$ cat config.mk
export PLATFORM = ihp-sg13g2
export DESIGN_NAME = io_periph_bank_flat
export DESIGN_NICKNAME = d
export VERILOG_FILES = /design/src/rtl/io_periph_pkg.sv /design/src/rtl/io_periph_bank_if.sv /design/src/rtl/io_periph_bank_sw_debounce.sv /design/src/rtl/io_periph_bank.sv /design/src/flat_wrapper.sv
export SDC_FILE = /design/constraint.sdc
export NUM_CORES = 1
export LEC_CHECK = 0
export BUFFER_PORTS_ARGS = -buffer_cell sg13g2_buf_4
export CORE_MARGIN = 20
export CORE_UTILIZATION = 53
export CTS_CLUSTER_DIAMETER = 50
export DETAILED_ROUTE_END_ITERATION = 16
export PLACE_DENSITY = 0.86
export RECOVER_POWER = 50
export SLEW_MARGIN = 20
export SYNTH_ARGS = -nofsm -noshare
export SYNTH_HDL_FRONTEND = slang
export SYNTH_SLANG_ARGS = --single-unit
$ cat constraint.sdc
create_clock -name clk_i -period 2.3 [get_ports clk_i]
set_clock_uncertainty 0.2 [all_clocks]
set_input_delay 0.46 -clock clk_i [delete_from_list [all_inputs] [get_ports clk_i]]
set_output_delay 0.46 -clock clk_i [all_outputs]
set_load 0.005 [all_outputs]
$ cat src/rtl/io_periph_pkg.sv
// Shared decode constants, select enum and byte-merge helper for the peripheral bank.
// Pure declarations; no clocked logic.
package io_periph_pkg;

  localparam logic [9:0] WIDX_LEDR = 10'h000;
  localparam logic [9:0] WIDX_LEDG = 10'h001;
  localparam logic [9:0] WIDX_LCD  = 10'h002;
  localparam logic [9:0] WIDX_HEX0 = 10'h004;
  localparam logic [9:0] WIDX_SW   = 10'h040;

  typedef enum logic [2:0] {
    SEL_LEDR,
    SEL_LEDG,
    SEL_LCD,
    SEL_HEX,
    SEL_SW,
    SEL_NONE
  } sel_e;

  // HEX digits occupy one word each from WIDX_HEX0; digits past num_hex fall through to SEL_NONE.
  function automatic sel_e addr_decode(input logic [9:0] widx, input int num_hex);
    if (widx == WIDX_LEDR)      return SEL_LEDR;
    else if (widx == WIDX_LEDG) return SEL_LEDG;
    else if (widx == WIDX_LCD)  return SEL_LCD;
    else if (widx == WIDX_SW)   return SEL_SW;
    else if ((widx >= WIDX_HEX0) && (int'(widx) < int'(WIDX_HEX0) + num_hex)) return SEL_HEX;
    else                        return SEL_NONE;
  endfunction

  function automatic logic [31:0] byte_merge(input logic [31:0] old_val,
                                             input logic [31:0] new_val,
                                             input logic [3:0]  bmask);
    logic [31:0] res;
    res = old_val;
    for (int b = 0; b < 4; b++) begin
      if (bmask[b]) res[8*b +: 8] = new_val[8*b +: 8];
    end
    return res;
  endfunction

endpackage

$ cat src/rtl/io_periph_bank_if.sv
// Core-side load/store bus into the peripheral bank.
// Single-cycle request pulse, ack one cycle later; no backpressure.
interface io_periph_bank_if;
  logic        req_i;
  logic        we_i;
  logic [11:0] addr_i;
  logic [31:0] wdata_i;
  logic [3:0]  bmask_i;
  logic [31:0] rdata_o;
  logic        ack_o;

  modport master (
    output req_i, we_i, addr_i, wdata_i, bmask_i,
    input  rdata_o, ack_o
  );

  modport slave (
    input  req_i, we_i, addr_i, wdata_i, bmask_i,
    output rdata_o, ack_o
  );
endinterface

$ cat src/rtl/io_periph_bank_sw_debounce.sv
// One switch bit: 2-FF synchroniser, plus stability counter when IO_DEBOUNCE_EN is defined.
// Latency 2 cycles (sync only) or 2 + DEB_CYCLES cycles (debounced); no backpressure.
module sw_debounce #(
  parameter int DEB_CYCLES = 50000
) (
  input  logic clk_i,
  input  logic rst_ni,
  input  logic sw_i,
  output logic sw_o
);

  logic meta_q, meta_d;
  logic sync_q, sync_d;

  always_comb begin
    meta_d = sw_i;
    sync_d = meta_q;
  end

  always_ff @(posedge clk_i or negedge rst_ni) begin
    if (!rst_ni) begin
      meta_q <= 1'b0;
      sync_q <= 1'b0;
    end else begin
      meta_q <= meta_d;
      sync_q <= sync_d;
    end
  end

`ifdef IO_DEBOUNCE_EN
  localparam int CNT_W = $clog2(DEB_CYCLES);

  logic [CNT_W-1:0] cnt_q, cnt_d;
  logic             stable_q, stable_d;

  // Any cycle where the synced bit agrees with the stable value restarts the window.
  always_comb begin
    cnt_d    = '0;
    stable_d = stable_q;
    if (sync_q != stable_q) begin
      if (cnt_q == CNT_W'(DEB_CYCLES - 1)) stable_d = sync_q;
      else                                 cnt_d    = cnt_q + CNT_W'(1);
    end
  end

  always_ff @(posedge clk_i or negedge rst_ni) begin
    if (!rst_ni) begin
      cnt_q    <= '0;
      stable_q <= 1'b0;
    end else begin
      cnt_q    <= cnt_d;
      stable_q <= stable_d;
    end
  end

  assign sw_o = stable_q;
`else
  assign sw_o = sync_q;
`endif

endmodule

$ cat src/rtl/io_periph_bank.sv
// Memory-mapped LEDR/LEDG/LCD/HEX output registers and switch input; optional debounce via IO_DEBOUNCE_EN.
// Latency: stores take effect on the request edge, loads/acks one cycle later; no backpressure.
module io_periph_bank
  import io_periph_pkg::*;
#(
  parameter int NUM_HEX    = 8,
  parameter int SW_W       = 17,
  parameter int LEDR_W     = 17,
  parameter int LEDG_W     = 8,
  parameter int DEB_CYCLES = 50000
) (
  input  logic                 clk_i,
  input  logic                 rst_ni,
  io_periph_bank_if.slave      bus,
  input  logic [SW_W-1:0]      io_sw_i,
  output logic [LEDR_W-1:0]    io_ledr_o,
  output logic [LEDG_W-1:0]    io_ledg_o,
  output logic [31:0]          io_lcd_o,
  output logic [NUM_HEX*7-1:0] io_hex_o
);

  localparam int HIDX_W = (NUM_HEX > 1) ? $clog2(NUM_HEX) : 1;

  logic [LEDR_W-1:0] ledr_q, ledr_d;
  logic [LEDG_W-1:0] ledg_q, ledg_d;
  logic [31:0]       lcd_q, lcd_d;
  logic [6:0]        hex_q [NUM_HEX];
  logic [6:0]        hex_d [NUM_HEX];
  logic [31:0]       rdata_q, rdata_d;
  logic              ack_q, ack_d;

  logic [9:0]        widx;
  logic [HIDX_W-1:0] hidx;
  sel_e              sel;
  logic [SW_W-1:0]   sw_val;
  logic              unused_addr;

  assign widx        = bus.addr_i[11:2];
  assign hidx        = HIDX_W'(widx - WIDX_HEX0);
  assign sel         = addr_decode(widx, NUM_HEX);
  assign unused_addr = ^bus.addr_i[1:0];

  for (genvar i = 0; i < SW_W; i++) begin : g_sw
    sw_debounce #(.DEB_CYCLES(DEB_CYCLES)) u_sw_debounce (
      .clk_i (clk_i),
      .rst_ni(rst_ni),
      .sw_i  (io_sw_i[i]),
      .sw_o  (sw_val[i])
    );
  end

  always_comb begin
    ledr_d  = ledr_q;
    ledg_d  = ledg_q;
    lcd_d   = lcd_q;
    hex_d   = hex_q;
    rdata_d = rdata_q;
    ack_d   = bus.req_i;

    // Registers narrower than 32 bits are merged zero-extended and truncated back.
    if (bus.req_i && bus.we_i) begin
      case (sel)
        SEL_LEDR: ledr_d = LEDR_W'(byte_merge(32'(ledr_q), bus.wdata_i, bus.bmask_i));
        SEL_LEDG: ledg_d = LEDG_W'(byte_merge(32'(ledg_q), bus.wdata_i, bus.bmask_i));
        SEL_LCD:  lcd_d  = byte_merge(lcd_q, bus.wdata_i, bus.bmask_i);
        SEL_HEX:  hex_d[hidx] = 7'(byte_merge(32'(hex_q[hidx]), bus.wdata_i, bus.bmask_i));
        default:  ;
      endcase
    end

    if (bus.req_i && !bus.we_i) begin
      case (sel)
        SEL_LEDR: rdata_d = 32'(ledr_q);
        SEL_LEDG: rdata_d = 32'(ledg_q);
        SEL_LCD:  rdata_d = lcd_q;
        SEL_HEX:  rdata_d = 32'(hex_q[hidx]);
        SEL_SW:   rdata_d = 32'(sw_val);
        default:  rdata_d = '0;
      endcase
    end
  end

  always_ff @(posedge clk_i or negedge rst_ni) begin
    if (!rst_ni) begin
      ledr_q  <= '0;
      ledg_q  <= '0;
      lcd_q   <= '0;
      rdata_q <= '0;
      ack_q   <= 1'b0;
      for (int k = 0; k < NUM_HEX; k++) hex_q[k] <= '0;
    end else begin
      ledr_q  <= ledr_d;
      ledg_q  <= ledg_d;
      lcd_q   <= lcd_d;
      rdata_q <= rdata_d;
      ack_q   <= ack_d;
      hex_q   <= hex_d;
    end
  end

  for (genvar k = 0; k < NUM_HEX; k++) begin : g_hex
    assign io_hex_o[7*k +: 7] = hex_q[k];
  end

  assign io_ledr_o   = ledr_q;
  assign io_ledg_o   = ledg_q;
  assign io_lcd_o    = lcd_q;
  assign bus.rdata_o = rdata_q;
  assign bus.ack_o   = ack_q;

endmodule

$ cat src/flat_wrapper.sv
// flat-port wrapper written by rule: the top's interface ports become plain ports
module io_periph_bank_flat import io_periph_pkg::*;
#(
  parameter int NUM_HEX    = 8,
  parameter int SW_W       = 17,
  parameter int LEDR_W     = 17,
  parameter int LEDG_W     = 8,
  parameter int DEB_CYCLES = 50000
)
  (clk_i, rst_ni, io_sw_i, io_ledr_o, io_ledg_o, io_lcd_o, io_hex_o, bus_req_i, bus_we_i, bus_addr_i, bus_wdata_i, bus_bmask_i, bus_rdata_o, bus_ack_o);
  io_periph_bank_if bus_i ();
  input  logic clk_i;
  input  logic rst_ni;
  input  logic [SW_W-1:0] io_sw_i;
  output logic [LEDR_W-1:0] io_ledr_o;
  output logic [LEDG_W-1:0] io_ledg_o;
  output logic [31:0] io_lcd_o;
  output logic [NUM_HEX*7-1:0] io_hex_o;
  input wire logic [$bits(bus_i.req_i)-1:0] bus_req_i;
  input wire logic [$bits(bus_i.we_i)-1:0] bus_we_i;
  input wire logic [$bits(bus_i.addr_i)-1:0] bus_addr_i;
  input wire logic [$bits(bus_i.wdata_i)-1:0] bus_wdata_i;
  input wire logic [$bits(bus_i.bmask_i)-1:0] bus_bmask_i;
  output wire logic [$bits(bus_i.rdata_o)-1:0] bus_rdata_o;
  output wire logic [$bits(bus_i.ack_o)-1:0] bus_ack_o;
  assign bus_i.req_i = bus_req_i;
  assign bus_i.we_i = bus_we_i;
  assign bus_i.addr_i = bus_addr_i;
  assign bus_i.wdata_i = bus_wdata_i;
  assign bus_i.bmask_i = bus_bmask_i;
  assign bus_rdata_o = bus_i.rdata_o;
  assign bus_ack_o = bus_i.ack_o;
  io_periph_bank #(.NUM_HEX(NUM_HEX), .SW_W(SW_W), .LEDR_W(LEDR_W), .LEDG_W(LEDG_W), .DEB_CYCLES(DEB_CYCLES)) u_core (.clk_i(clk_i), .rst_ni(rst_ni), .bus(bus_i), .io_sw_i(io_sw_i), .io_ledr_o(io_ledr_o), .io_ledg_o(io_ledg_o), .io_lcd_o(io_lcd_o), .io_hex_o(io_hex_o));
endmodule
* Word level (Yosys, flattened, before mapping)
Cells that the tools add are included.
Word-level totals: memories kept 0, bits in read-only memories 0, bits in latches 0, word-level logic and storage cells 96, output and inout port bits 146, bits in registers 180, bits of input ports 69, bits in writable memories 0
Operators by class: reduce and logical (&&, ||, !) cells 16, multiplexer cells 15, eq/ne operators 7, bitwise logic cells 1, $mul 0, shifts and indexed selects 0, divide/modulo/power cells 0, order comparisons 4, add/subtract/negate cells 1
Operators by type and width (number):
- case mux 32 bit (5 select lines) | 1
- bitwise mux 56 bit | 1
- 2-to-1 mux 7 bit | 6
- AND reduction 3 bit | 8
- binary-select mux 7 bit (select 3 bit) | 1
- demux 7 bit (select 3 bit) | 1
- 2-to-1 mux 3 bit | 5
- equality test 10 x 1 -> 1 bit, second input constant | 1
- equality test 10 x 2 -> 1 bit, second input constant | 1
- equality test 10 x 7 -> 1 bit, second input constant | 1
- >= comparator 10 x 3 -> 1 bit, second input constant | 1
- zero test 10 bit | 1
- < comparator 10 x 4 -> 1 bit, second input constant | 1
- equality test 3 x 2 -> 1 bit, second input constant | 2
- >= comparator 4 bit, second input constant | 1
- logical AND 1 bit | 4
- < comparator 4 x 1 -> 1 bit, second input constant | 1
- inverter 3 -> 4 bit | 1
- equality test 3 x 1 -> 1 bit, second input constant | 1
- equality test 3 bit, second input constant | 1
- zero test 3 bit | 1
- subtractor 3 bit, second input constant | 1
- AND reduction 2 bit | 1
- zero test 1 bit | 1

* Longest topological paths before layout
Gate-level depths: netlist of the first run.
depth in word-level cells 11, gate-level depth with buffers 8, mapped depth without buffers 5

* Cells and area by module
From an unflattened synthesis of the first run, not the netlist that was laid out.
Unflattened totals: cell total of the unflattened synthesis 676, area total of the unflattened synthesis 14372.7 sq um
By module, submodules not included:
- io_periph_bank | area an instance 12707.0 sq um, times used 1, cells an instance 642, seq. area each 7152.4 sq um
- sw_debounce | area an instance 98.0 sq um, times used 17, cells an instance 2, seq. area each 98.0 sq um

* Worst setup path before layout of the first run
Ideal clock, no wire load.
path kind input port to flip-flop, start input bus_addr_i[2], end register u_core.lcd_q[16], in the netlist u_core.io_lcd_o[16], data arrival time 1425 ps, buffers on the path 3, setup time 122 ps, data required time 1978 ps, slack 553 ps, stages 8, path through buf_4 inv_1 and2_1 and3_1 buf_4 and4_1 buf_8 mux2_1
Between the ends: cells in the longest elaborated chain, start to end 9, elaborated cells on any way between the ends 14, classes of those cells order compare: 2; eq/ne: 4; mux: 5; reduce/logical: 3
RTL lines:
- from (decl) | line flat_wrapper.sv:21 | input wire logic [$bits(bus_i.addr_i)-1:0] bus_addr_i;
- >= comparator 10 x 3 -> 1 bit / < comparator 10 x 4 -> 1 bit (equally long branches) | line io_periph_pkg.sv:26 | else if ((widx >= WIDX_HEX0) && (int'(widx) < int'(WIDX_HEX0) + num_hex)) return SEL_HEX;
- logical AND 1 bit | line io_periph_pkg.sv:26
- 2-to-1 mux 3 bit | line io_periph_pkg.sv:26
- 2-to-1 mux 3 bit | line io_periph_pkg.sv:25 | else if (widx == WIDX_SW) return SEL_SW;
- 2-to-1 mux 3 bit | line io_periph_pkg.sv:24 | else if (widx == WIDX_LCD) return SEL_LCD;
- 2-to-1 mux 3 bit | line io_periph_pkg.sv:23 | else if (widx == WIDX_LEDG) return SEL_LEDG;
- 2-to-1 mux 3 bit (*) | line io_periph_pkg.sv:22 | if (widx == WIDX_LEDR) return SEL_LEDR;
- equality test 3 x 2 -> 1 bit (*) | line io_periph_bank.sv:62 | case (sel)
- AND reduction 3 bit (no line) (*)
- to (signal assigned) | line io_periph_bank.sv:94 | lcd_q <= lcd_d;
- to (decl) | line io_periph_bank.sv:26 | logic [31:0] lcd_q, lcd_d;
Mark *: on every way between the ends. The rest lies on a longest branch, timed or not. A chain may end at the register's enable or synchronous reset.

* Final worst setup path of the first run
start input bus_req_i, end register u_core.lcd_q[9], in the netlist u_core.io_lcd_o[9]
Between the ends: cells in the longest elaborated chain, start to end 2
RTL lines:
- from (decl) | line flat_wrapper.sv:19 | input wire logic [$bits(bus_i.req_i)-1:0] bus_req_i;
- logical AND 1 bit | line io_periph_bank.sv:61 | if (bus.req_i && bus.we_i) begin
- AND reduction 3 bit (no line)
No other way between the ends.

==> run_results.csv, run 1 <==
group,metric,value,unit
status,outcome,"complete, but fails checks",
status,violations,"hold timing, fanout limit",
global_routing,grt_use_total,10.85,%
sta,drv_slew,0,
logic_synthesis,syn-cell-area,0.01417,sq mm
clock_network,h-tree-depth,5,
logic_synthesis,synthDistinctLibCells,33,
global_routing,overflow,0,
place,gp_congestion,0.5486,
floorplan,core,0.02591,sq mm
clock_network,cts_tree,"built",
logic_synthesis,netlist.area_leader.share,62.25,%
sta,period_minus_slack,2.018,ns
critical_path,critPathBufInv,4,
critical_path,required,2.34,ns
sta,fin_crit_sh,87.75,%
critical_path,timing.rr.end,"u_core.io_hex_o[37]$_DFFE_PN0P_",
min_path,hold_depth,0,
min_path,min_from,"u_core.g_sw[0].u_sw_debounce.meta_q$_DFF_PN0_",
detailed_routing,drtIter0Drc,444,
logic_synthesis,syn_nets,706,
layout,area.growth.synth_to_final,37.10,%
logic_synthesis,synth_seq_cells,180,
critical_path,worstPathMaxFanout,8,
critical_path,reg2reg_slack,0.91,ns
critical_path,critPathArrivalTime,2.06,ns
critical_path,crit_chain,"dlygate4sd3_1, buf_1, nand2_1, nor2_1, buf_1, nand4_1, buf_1, mux2_1",
sta,tightest_slew,0.3557,ns
global_routing,grt_pass1_vias,6456,
critical_path,cpPeakStageDelay,0.34,ns
sta,fin_ws,0.2817,ns
flow_run,maxCapViolCount,0,
logic_synthesis,yosysTopAreaCell,"dfrbpq_1",
clock_network,cts_made_buffers,49,
critical_path,ff2ff_path_depth,5,
critical_path,start_kind,"primary input",
detailed_routing,drc_errors,0,
floorplan,tap_cells,0,
logic_synthesis,syn_inst,637,
clock_network,clock-sinks,180,
clock_network,clkLatencyLatePin,0.37,ns
global_routing,grt_max_degree,17,
critical_path,cpLargestDelayFamily,"buffers and inverters",
layout,nFillCells,1000,
pwr,leakage,586.6,nW
floorplan,die_y,203.5,um
clock_network,clk_path_buf_depth,3,
sta,slew_headroom,85.82,%
clock_network,cts.clk_slew.worst_paths,0.03,ns
place,port_buffers,212,
critical_path,critPathCaptureType,"flop",
sta,tns,0,ns
sta,timing.fmax,495.5,MHz
detailed_routing,via_per_inst,6.483,
floorplan,die_area,0.04141,sq mm
sta,final_hold_viol_count,1,
sta,drv_fanout,1,
detailed_routing,drt-total-wl,34.57,mm
place,place_ws,0.1765,ns
layout,final_net_count,1041,
logic_synthesis,synth_flop_cell,"dfrbpq_1",
min_path,hold_class,"reg -> reg",
layout,multi_input_area,0.004699,sq mm
clock_network,cts_root_buf,"buf_8",
critical_path,path_class,"in -> reg",
pwr,power_density,397.8,mW/mm^2
logic_synthesis,ys_seq_area_share,62.25,%
detailed_routing,ant_nets,0,
clock_network,postCtsSetupRepairBufs,0,
logic_synthesis,yosys-top-cells-count,"dfrbpq_1 (180), mux2_1 (113), nand2_1 (78)",
global_routing,grt_pass1_wl,51.10,mm
logic_synthesis,syn_area_per_cell,22.24,sq um
min_path,hold_path_end,"u_core.g_sw[0].u_sw_debounce.sw_o$_DFF_PN0_",
layout,seq_area,0.008818,sq mm
logic_synthesis,synth_most_common_cell,"dfrbpq_1",
detailed_routing,dr.pass1.iters,5,
layout,n_antenna_cell,0,
logic_synthesis,ys.warnings.count,1,
sta,setup_viol,0,
critical_path,worstReg2RegStart,"u_core.io_hex_o[16]$_DFFE_PN0P_",
critical_path,crit_slowest_cell,"dlygate4sd3_1",
detailed_routing,wl_per_cell,35.20,um
global_routing,antenna_found_initial,0,
layout,drive_gt1_share,22.20,%
floorplan,fp.dieW,203.5,um
sta,rsz0062_at_grt,"no",
critical_path,crit_top_cell,"buf_1",
floorplan,boundaryPins,215,
floorplan,rows,42,
logic_synthesis,yosys-top-cells-area,"dfrbpq_1 (62%), mux2_1 (14%), nand2_1 (4.0%)",
detailed_routing,vias,6366,
sta,fin_hold_ws,-0.001524,ns
place,hpwl,26.62,mm
pwr,peakVddDrop,7829,uV
floorplan,start_util,54.68,%
[cell families (layout without fill, tap and decap cells)]
family                    Yosys count  count (layout)  share of synthesized area (%)
xor gates and xnor gates            1               1                         0.1025
buffers and inverters              72             417                          4.585
muxes                             117             117                          15.55
AOI/OAI and AO/OA                 114             114                          8.175
and+or+nand+nor                   153             153                          9.337
DFF                               180             180                          62.25
[what timing repair did]
item                      CTS  global route
hold endpoints to repair   33             0
hold buffers               33             0
resized for setup           0             0
[metrics by stage]
stage               instance area (sq um)  hold WS (ns)  power, mW  utilization, %  std cells
CTS                                 19490     0.0007117      7.748           75.22        982
finish                              19420     -0.001524      7.726           74.97        982
global placement                    17380      -0.01546      4.649           67.08        888
floorplan                           14170      -0.01642      4.453               -        637
detailed placement                  17380      -0.01578      4.660           67.08        888
global route                        19420      0.001715      7.886           74.97        982
[routing by layer]
metal | vias up | GRT usage (%) | routed length, um
Metal5 | - | 0 | 23
Metal4 | 8 | 0.2761 | 1506
Metal3 | 248 | 15.74 | 13940
Metal2 | 3041 | 28.94 | 19100
Metal1 | 3069 | - | -
[how the worst max path moves through the flow]
stage	start	end	slack [ns]	depth (start not counted)
after global routing	bus_req_i	u_core.io_lcd_o[9]$_DFFE_PN0P_	0.26	8
final	bus_req_i	u_core.io_lcd_o[9]$_DFFE_PN0P_	0.28	8
after global placement	bus_addr_i[7]	u_core.io_hex_o[18]$_DFFE_PN0P_	0.24	7
after detailed placement	bus_addr_i[7]	u_core.io_hex_o[20]$_DFFE_PN0P_	0.18	7
after floorplan	bus_addr_i[2]	u_core.io_lcd_o[16]$_DFFE_PN0P_	0.55	8
after CTS	bus_req_i	u_core.io_lcd_o[9]$_DFFE_PN0P_	0.40	8
[flip-flops by register name, summed over array words and instances, names as in the netlist]
name and cells:
u_core.bus.ack_o 1, u_core.bus.rdata_o 32, u_core.g_sw.u_sw_debounce.meta_q 17, u_core.g_sw.u_sw_debounce.sw_o 17
u_core.io_hex_o 56, u_core.io_lcd_o 32, u_core.io_ledg_o 8, u_core.io_ledr_o 17
[where the power goes]
part           total (mW)  switching (mW)  internal (mW)
Clock                3.08           0.998           2.08
Combinational       0.336           0.165          0.171
Sequential           4.31          0.0223           4.29
Total                7.73            1.19           6.54
[cells in the final DEF, fill, tap and decap left out]
cell and n:
buf_16 16, mux2_1 113, nor2_2 1, nand4_1 9
buf_1 84, and2_1 11, nand3b_1 1, nand3_1 11
dfrbpq_1 180, xnor2_1 1, dlygate4sd2_1 50, o21ai_1 54
a221oi_1 8, and3_1 4, a21oi_1 12, and4_1 2
a22oi_1 36, a21o_1 3, nand2b_1 9, nor2b_1 9
nor4_1 3, or4_1 1, buf_2 5, buf_4 156
nand2_2 1, a21oi_2 1, nand2_1 78, dlygate4sd3_1 33
nor2b_2 2, or2_1 1, buf_8 33, mux4_1 4
nor3_2 3, inv_1 40, nor2_1 7
[final cells by class]
cell class	count	area share (%)
clock buffers	49	7.744
clock inverters	12	0.3363
inverters	28	0.7847
multi-input cells	385	24.19
flip-flops and latches	180	45.40
repair buffers	328	21.54
[worst register-to-register path, stage by stage (launching register included)]
cell,delay [ns]
dfrbpq_1,0.21
mux2_1,0.14
mux2_1,0.12
a221oi_1,0.24
a21oi_2,0.20
mux2_1,0.16
Power figures use the tool's default switching activity.
==> inputs of run 2 (changes only) <==
--- a/config.mk
+++ b/config.mk
@@ -7,10 +7,10 @@
 export LEC_CHECK = 0
 export BUFFER_PORTS_ARGS = -buffer_cell sg13g2_buf_4
 export CORE_MARGIN = 20
-export CORE_UTILIZATION = 53
+export CORE_UTILIZATION = 30
 export CTS_CLUSTER_DIAMETER = 50
 export DETAILED_ROUTE_END_ITERATION = 16
-export PLACE_DENSITY = 0.86
+export PLACE_DENSITY = 0.55
 export RECOVER_POWER = 50
 export SLEW_MARGIN = 20
 export SYNTH_ARGS = -nofsm -noshare
==> run 2 against run 1 <==
The flow still finishes with violations (hold timing, fanout limit); maximum frequency grew 1.4%; sequential power about the same; critical path depth stayed put; routed wire length rose by 6.5%; hold slack lost 0.0014 ns; global-route usage down 3.5 points; clock power barely moved; via count decreased by 7.1%; cell count is 0.81% higher; flip-flop and latch count unchanged; register-to-register slack better by 0.02 ns; first-iteration DRC count decreased by 48%; critical path type unchanged; largest power group unchanged; highest routed layer is now Metal4.
==> run_results.csv, run 2 (synthesis results as in run 1) <==
group,metric,value,unit
place,port_buffers,212,
clock_network,h-tree-depth,5,
floorplan,core,0.04593,sq mm
floorplan,start_util,30.85,%
layout,final_net_count,1049,
global_routing,grt_use_total,7.344,%
layout,multi_input_area,0.004699,sq mm
sta,slew_headroom,83.10,%
clock_network,clk_path_buf_depth,3,
layout,finalInstanceArea,0.01944,sq mm
layout,n_antenna_cell,0,
sta,fin_crit_sh,86.55,%
sta,drv_slew,0,
layout,area.growth.synth_to_final,37.23,%
floorplan,boundaryPins,215,
critical_path,critPathArrivalTime,2.04,ns
pwr,peakVddDrop,5915,uV
detailed_routing,wl_metal4,508,um
status,violations,"hold timing, fanout limit",
global_routing,grt_pass1_wl,52.88,mm
flow_run,maxCapViolCount,0,
detailed_routing,ant_nets,0,
global_routing,antenna_found_initial,0,
detailed_routing,via_per_inst,5.976,
floorplan,fp.dieW,257.3,um
sta,tightest_slew,0.4238,ns
detailed_routing,dr.pass1.iters,4,
pwr,leakage,1804,nW
critical_path,critPathCaptureType,"flop",
floorplan,die_y,257.3,um
pwr,power.internal,6.535,mW
global_routing,overflow,0,
detailed_routing,drt-metal2-wl,19.21,mm
detailed_routing,vias,5916,
global_routing,grt_max_degree,17,
critical_path,reg2reg_slack,0.93,ns
min_path,hold_class,"reg -> reg",
clock_network,cts_made_buffers,49,
sta,rsz0062_at_grt,"no",
floorplan,tap_cells,0,
critical_path,worstPathMaxFanout,7,
pwr,switching_share,15.51,%
sta,drv_fanout,1,
global_routing,grt_pass1_vias,6417,
pwr,power_density,398.0,mW/mm^2
detailed_routing,drtIter0Drc,230,
sta,timing.fmax,502.4,MHz
clock_network,clkLatencyLatePin,0.37,ns
detailed_routing,drc_errors,0,
place,dpl_cell_area,0.01747,sq mm
sta,final_hold_viol_count,4,
sta,period_minus_slack,1.991,ns
sta,tns,0,ns
layout,final_cell_mix,"dfrbpq_1 (180), buf_4 (155), mux2_1 (113), buf_1 (97), nand2_1 (78)",
pwr,pwr-share-comb,4.3,%
status,outcome,"complete, but fails checks",
clock_network,cts.clk_slew.worst_paths,0.03,ns
clock_network,cts_tree,"built",
layout,seq_area,0.008818,sq mm
layout,drive_gt1_share,22.12,%
place,hpwl,29.41,mm
place,gp_congestion,0.5219,
sta,setup_viol,0,
layout,largest_reg_flops,56,
detailed_routing,drt-total-wl,36.82,mm
clock_network,postCtsSetupRepairBufs,0,
pwr,clkPwrFrac,40.0,%
layout,nFillCells,2729,
clock_network,cts_root_buf,"buf_8",
critical_path,start_kind,"primary input",
sta,fin_hold_ws,-0.002886,ns
pwr,pwr-share-seq,55.7,%
detailed_routing,wl_metal3,17.10,mm
detailed_routing,wl_per_cell,37.19,um
layout,layout_commonest_cell,"dfrbpq_1",
pwr,switchingPower,1.200,mW
critical_path,required,2.35,ns
floorplan,die_area,0.06621,sq mm
floorplan,rows,56,
critical_path,path_class,"in -> reg",
clock_network,clock-sinks,180,
==> run 2: power by group through the flow <==
stage	Sequential (mW)	Combinational, mW	Clock, mW
6_report	4.31	0.330	3.09
2_1_floorplan	4.35	0.108	0
3_5_place_dp	4.35	0.319	0
4_1_cts	4.31	0.350	3.15
5_1_grt	4.32	0.360	3.29
3_3_place_gp	4.35	0.318	0
==> run 2: worst max-delay path, cell delays in order <==
cell and delay (ns):
dlygate4sd3_1 0.35, buf_1 0.14, nand2_1 0.20, nor2_1 0.20, buf_1 0.17, nand4_1 0.16, buf_1 0.20, mux2_1 0.16
==> run 2: per-layer routing <==
| metal | track usage [%] | up-vias | part of all wire (%) |
|---|---|---|---|
| Metal2 | 17.71 | 2764 | 52 |
| Metal5 | 0 | - | 0 |
| Metal3 | 12.21 | 59 | 46 |
| Metal1 | - | 3093 | - |
| Metal4 | 0 | 0 | 1.4 |
==> run 2: worst paths after layout <==
| kind | startpoint | cells after the start | to |
|---|---|---|---|
| worst max register to register | u_core.io_hex_o[19]$_DFFE_PN0P_ | 5 | u_core.io_hex_o[12]$_DFFE_PN0P_ |
| max in group asynchronous | rst_ni | 4 | u_core.io_hex_o[20]$_DFFE_PN0P_ |
| worst max-delay path | bus_req_i | 8 | u_core.io_ledg_o[3]$_DFFE_PN0P_ |
| min in group asynchronous | rst_ni | 2 | u_core.io_hex_o[34]$_DFFE_PN0P_ |
| worst min-delay path | u_core.g_sw[4].u_sw_debounce.meta_q$_DFF_PN0_ | 0 | u_core.g_sw[4].u_sw_debounce.sw_o$_DFF_PN0_ |
| worst min register to register | u_core.g_sw[4].u_sw_debounce.meta_q$_DFF_PN0_ | 0 | u_core.g_sw[4].u_sw_debounce.sw_o$_DFF_PN0_ |
==> run 2: final cells by class <==
type                            instances  area share, %
Clock inverter                         12         0.3360
Timing Repair Buffer                  336          21.61
Sequential cell                       180          45.36
Multi-Input combinational cell        385          24.17
Inverter                               28         0.7839
Clock buffer                           49          7.737
==> run 2: per-stage QoR <==
stage / worst slack, ns / power [mW] / cells / utilization (%)
floorplan: 0.5534 / 4.453 / 637 / -
global placement: 0.1797 / 4.668 / 900 / 38.03
CTS: 0.3859 / 7.813 / 990 / 42.48
global route: 0.2022 / 7.962 / 990 / 42.33
detailed placement: 0.1742 / 4.670 / 900 / 38.03
finish: 0.3095 / 7.737 / 990 / 42.33
==> run 2: timing repair <==
action                                 CTS  global route
hold buffers                            29             0
setup endpoints to repair                0             0
endpoints found under the hold margin   29             0
resized for setup                        0             0
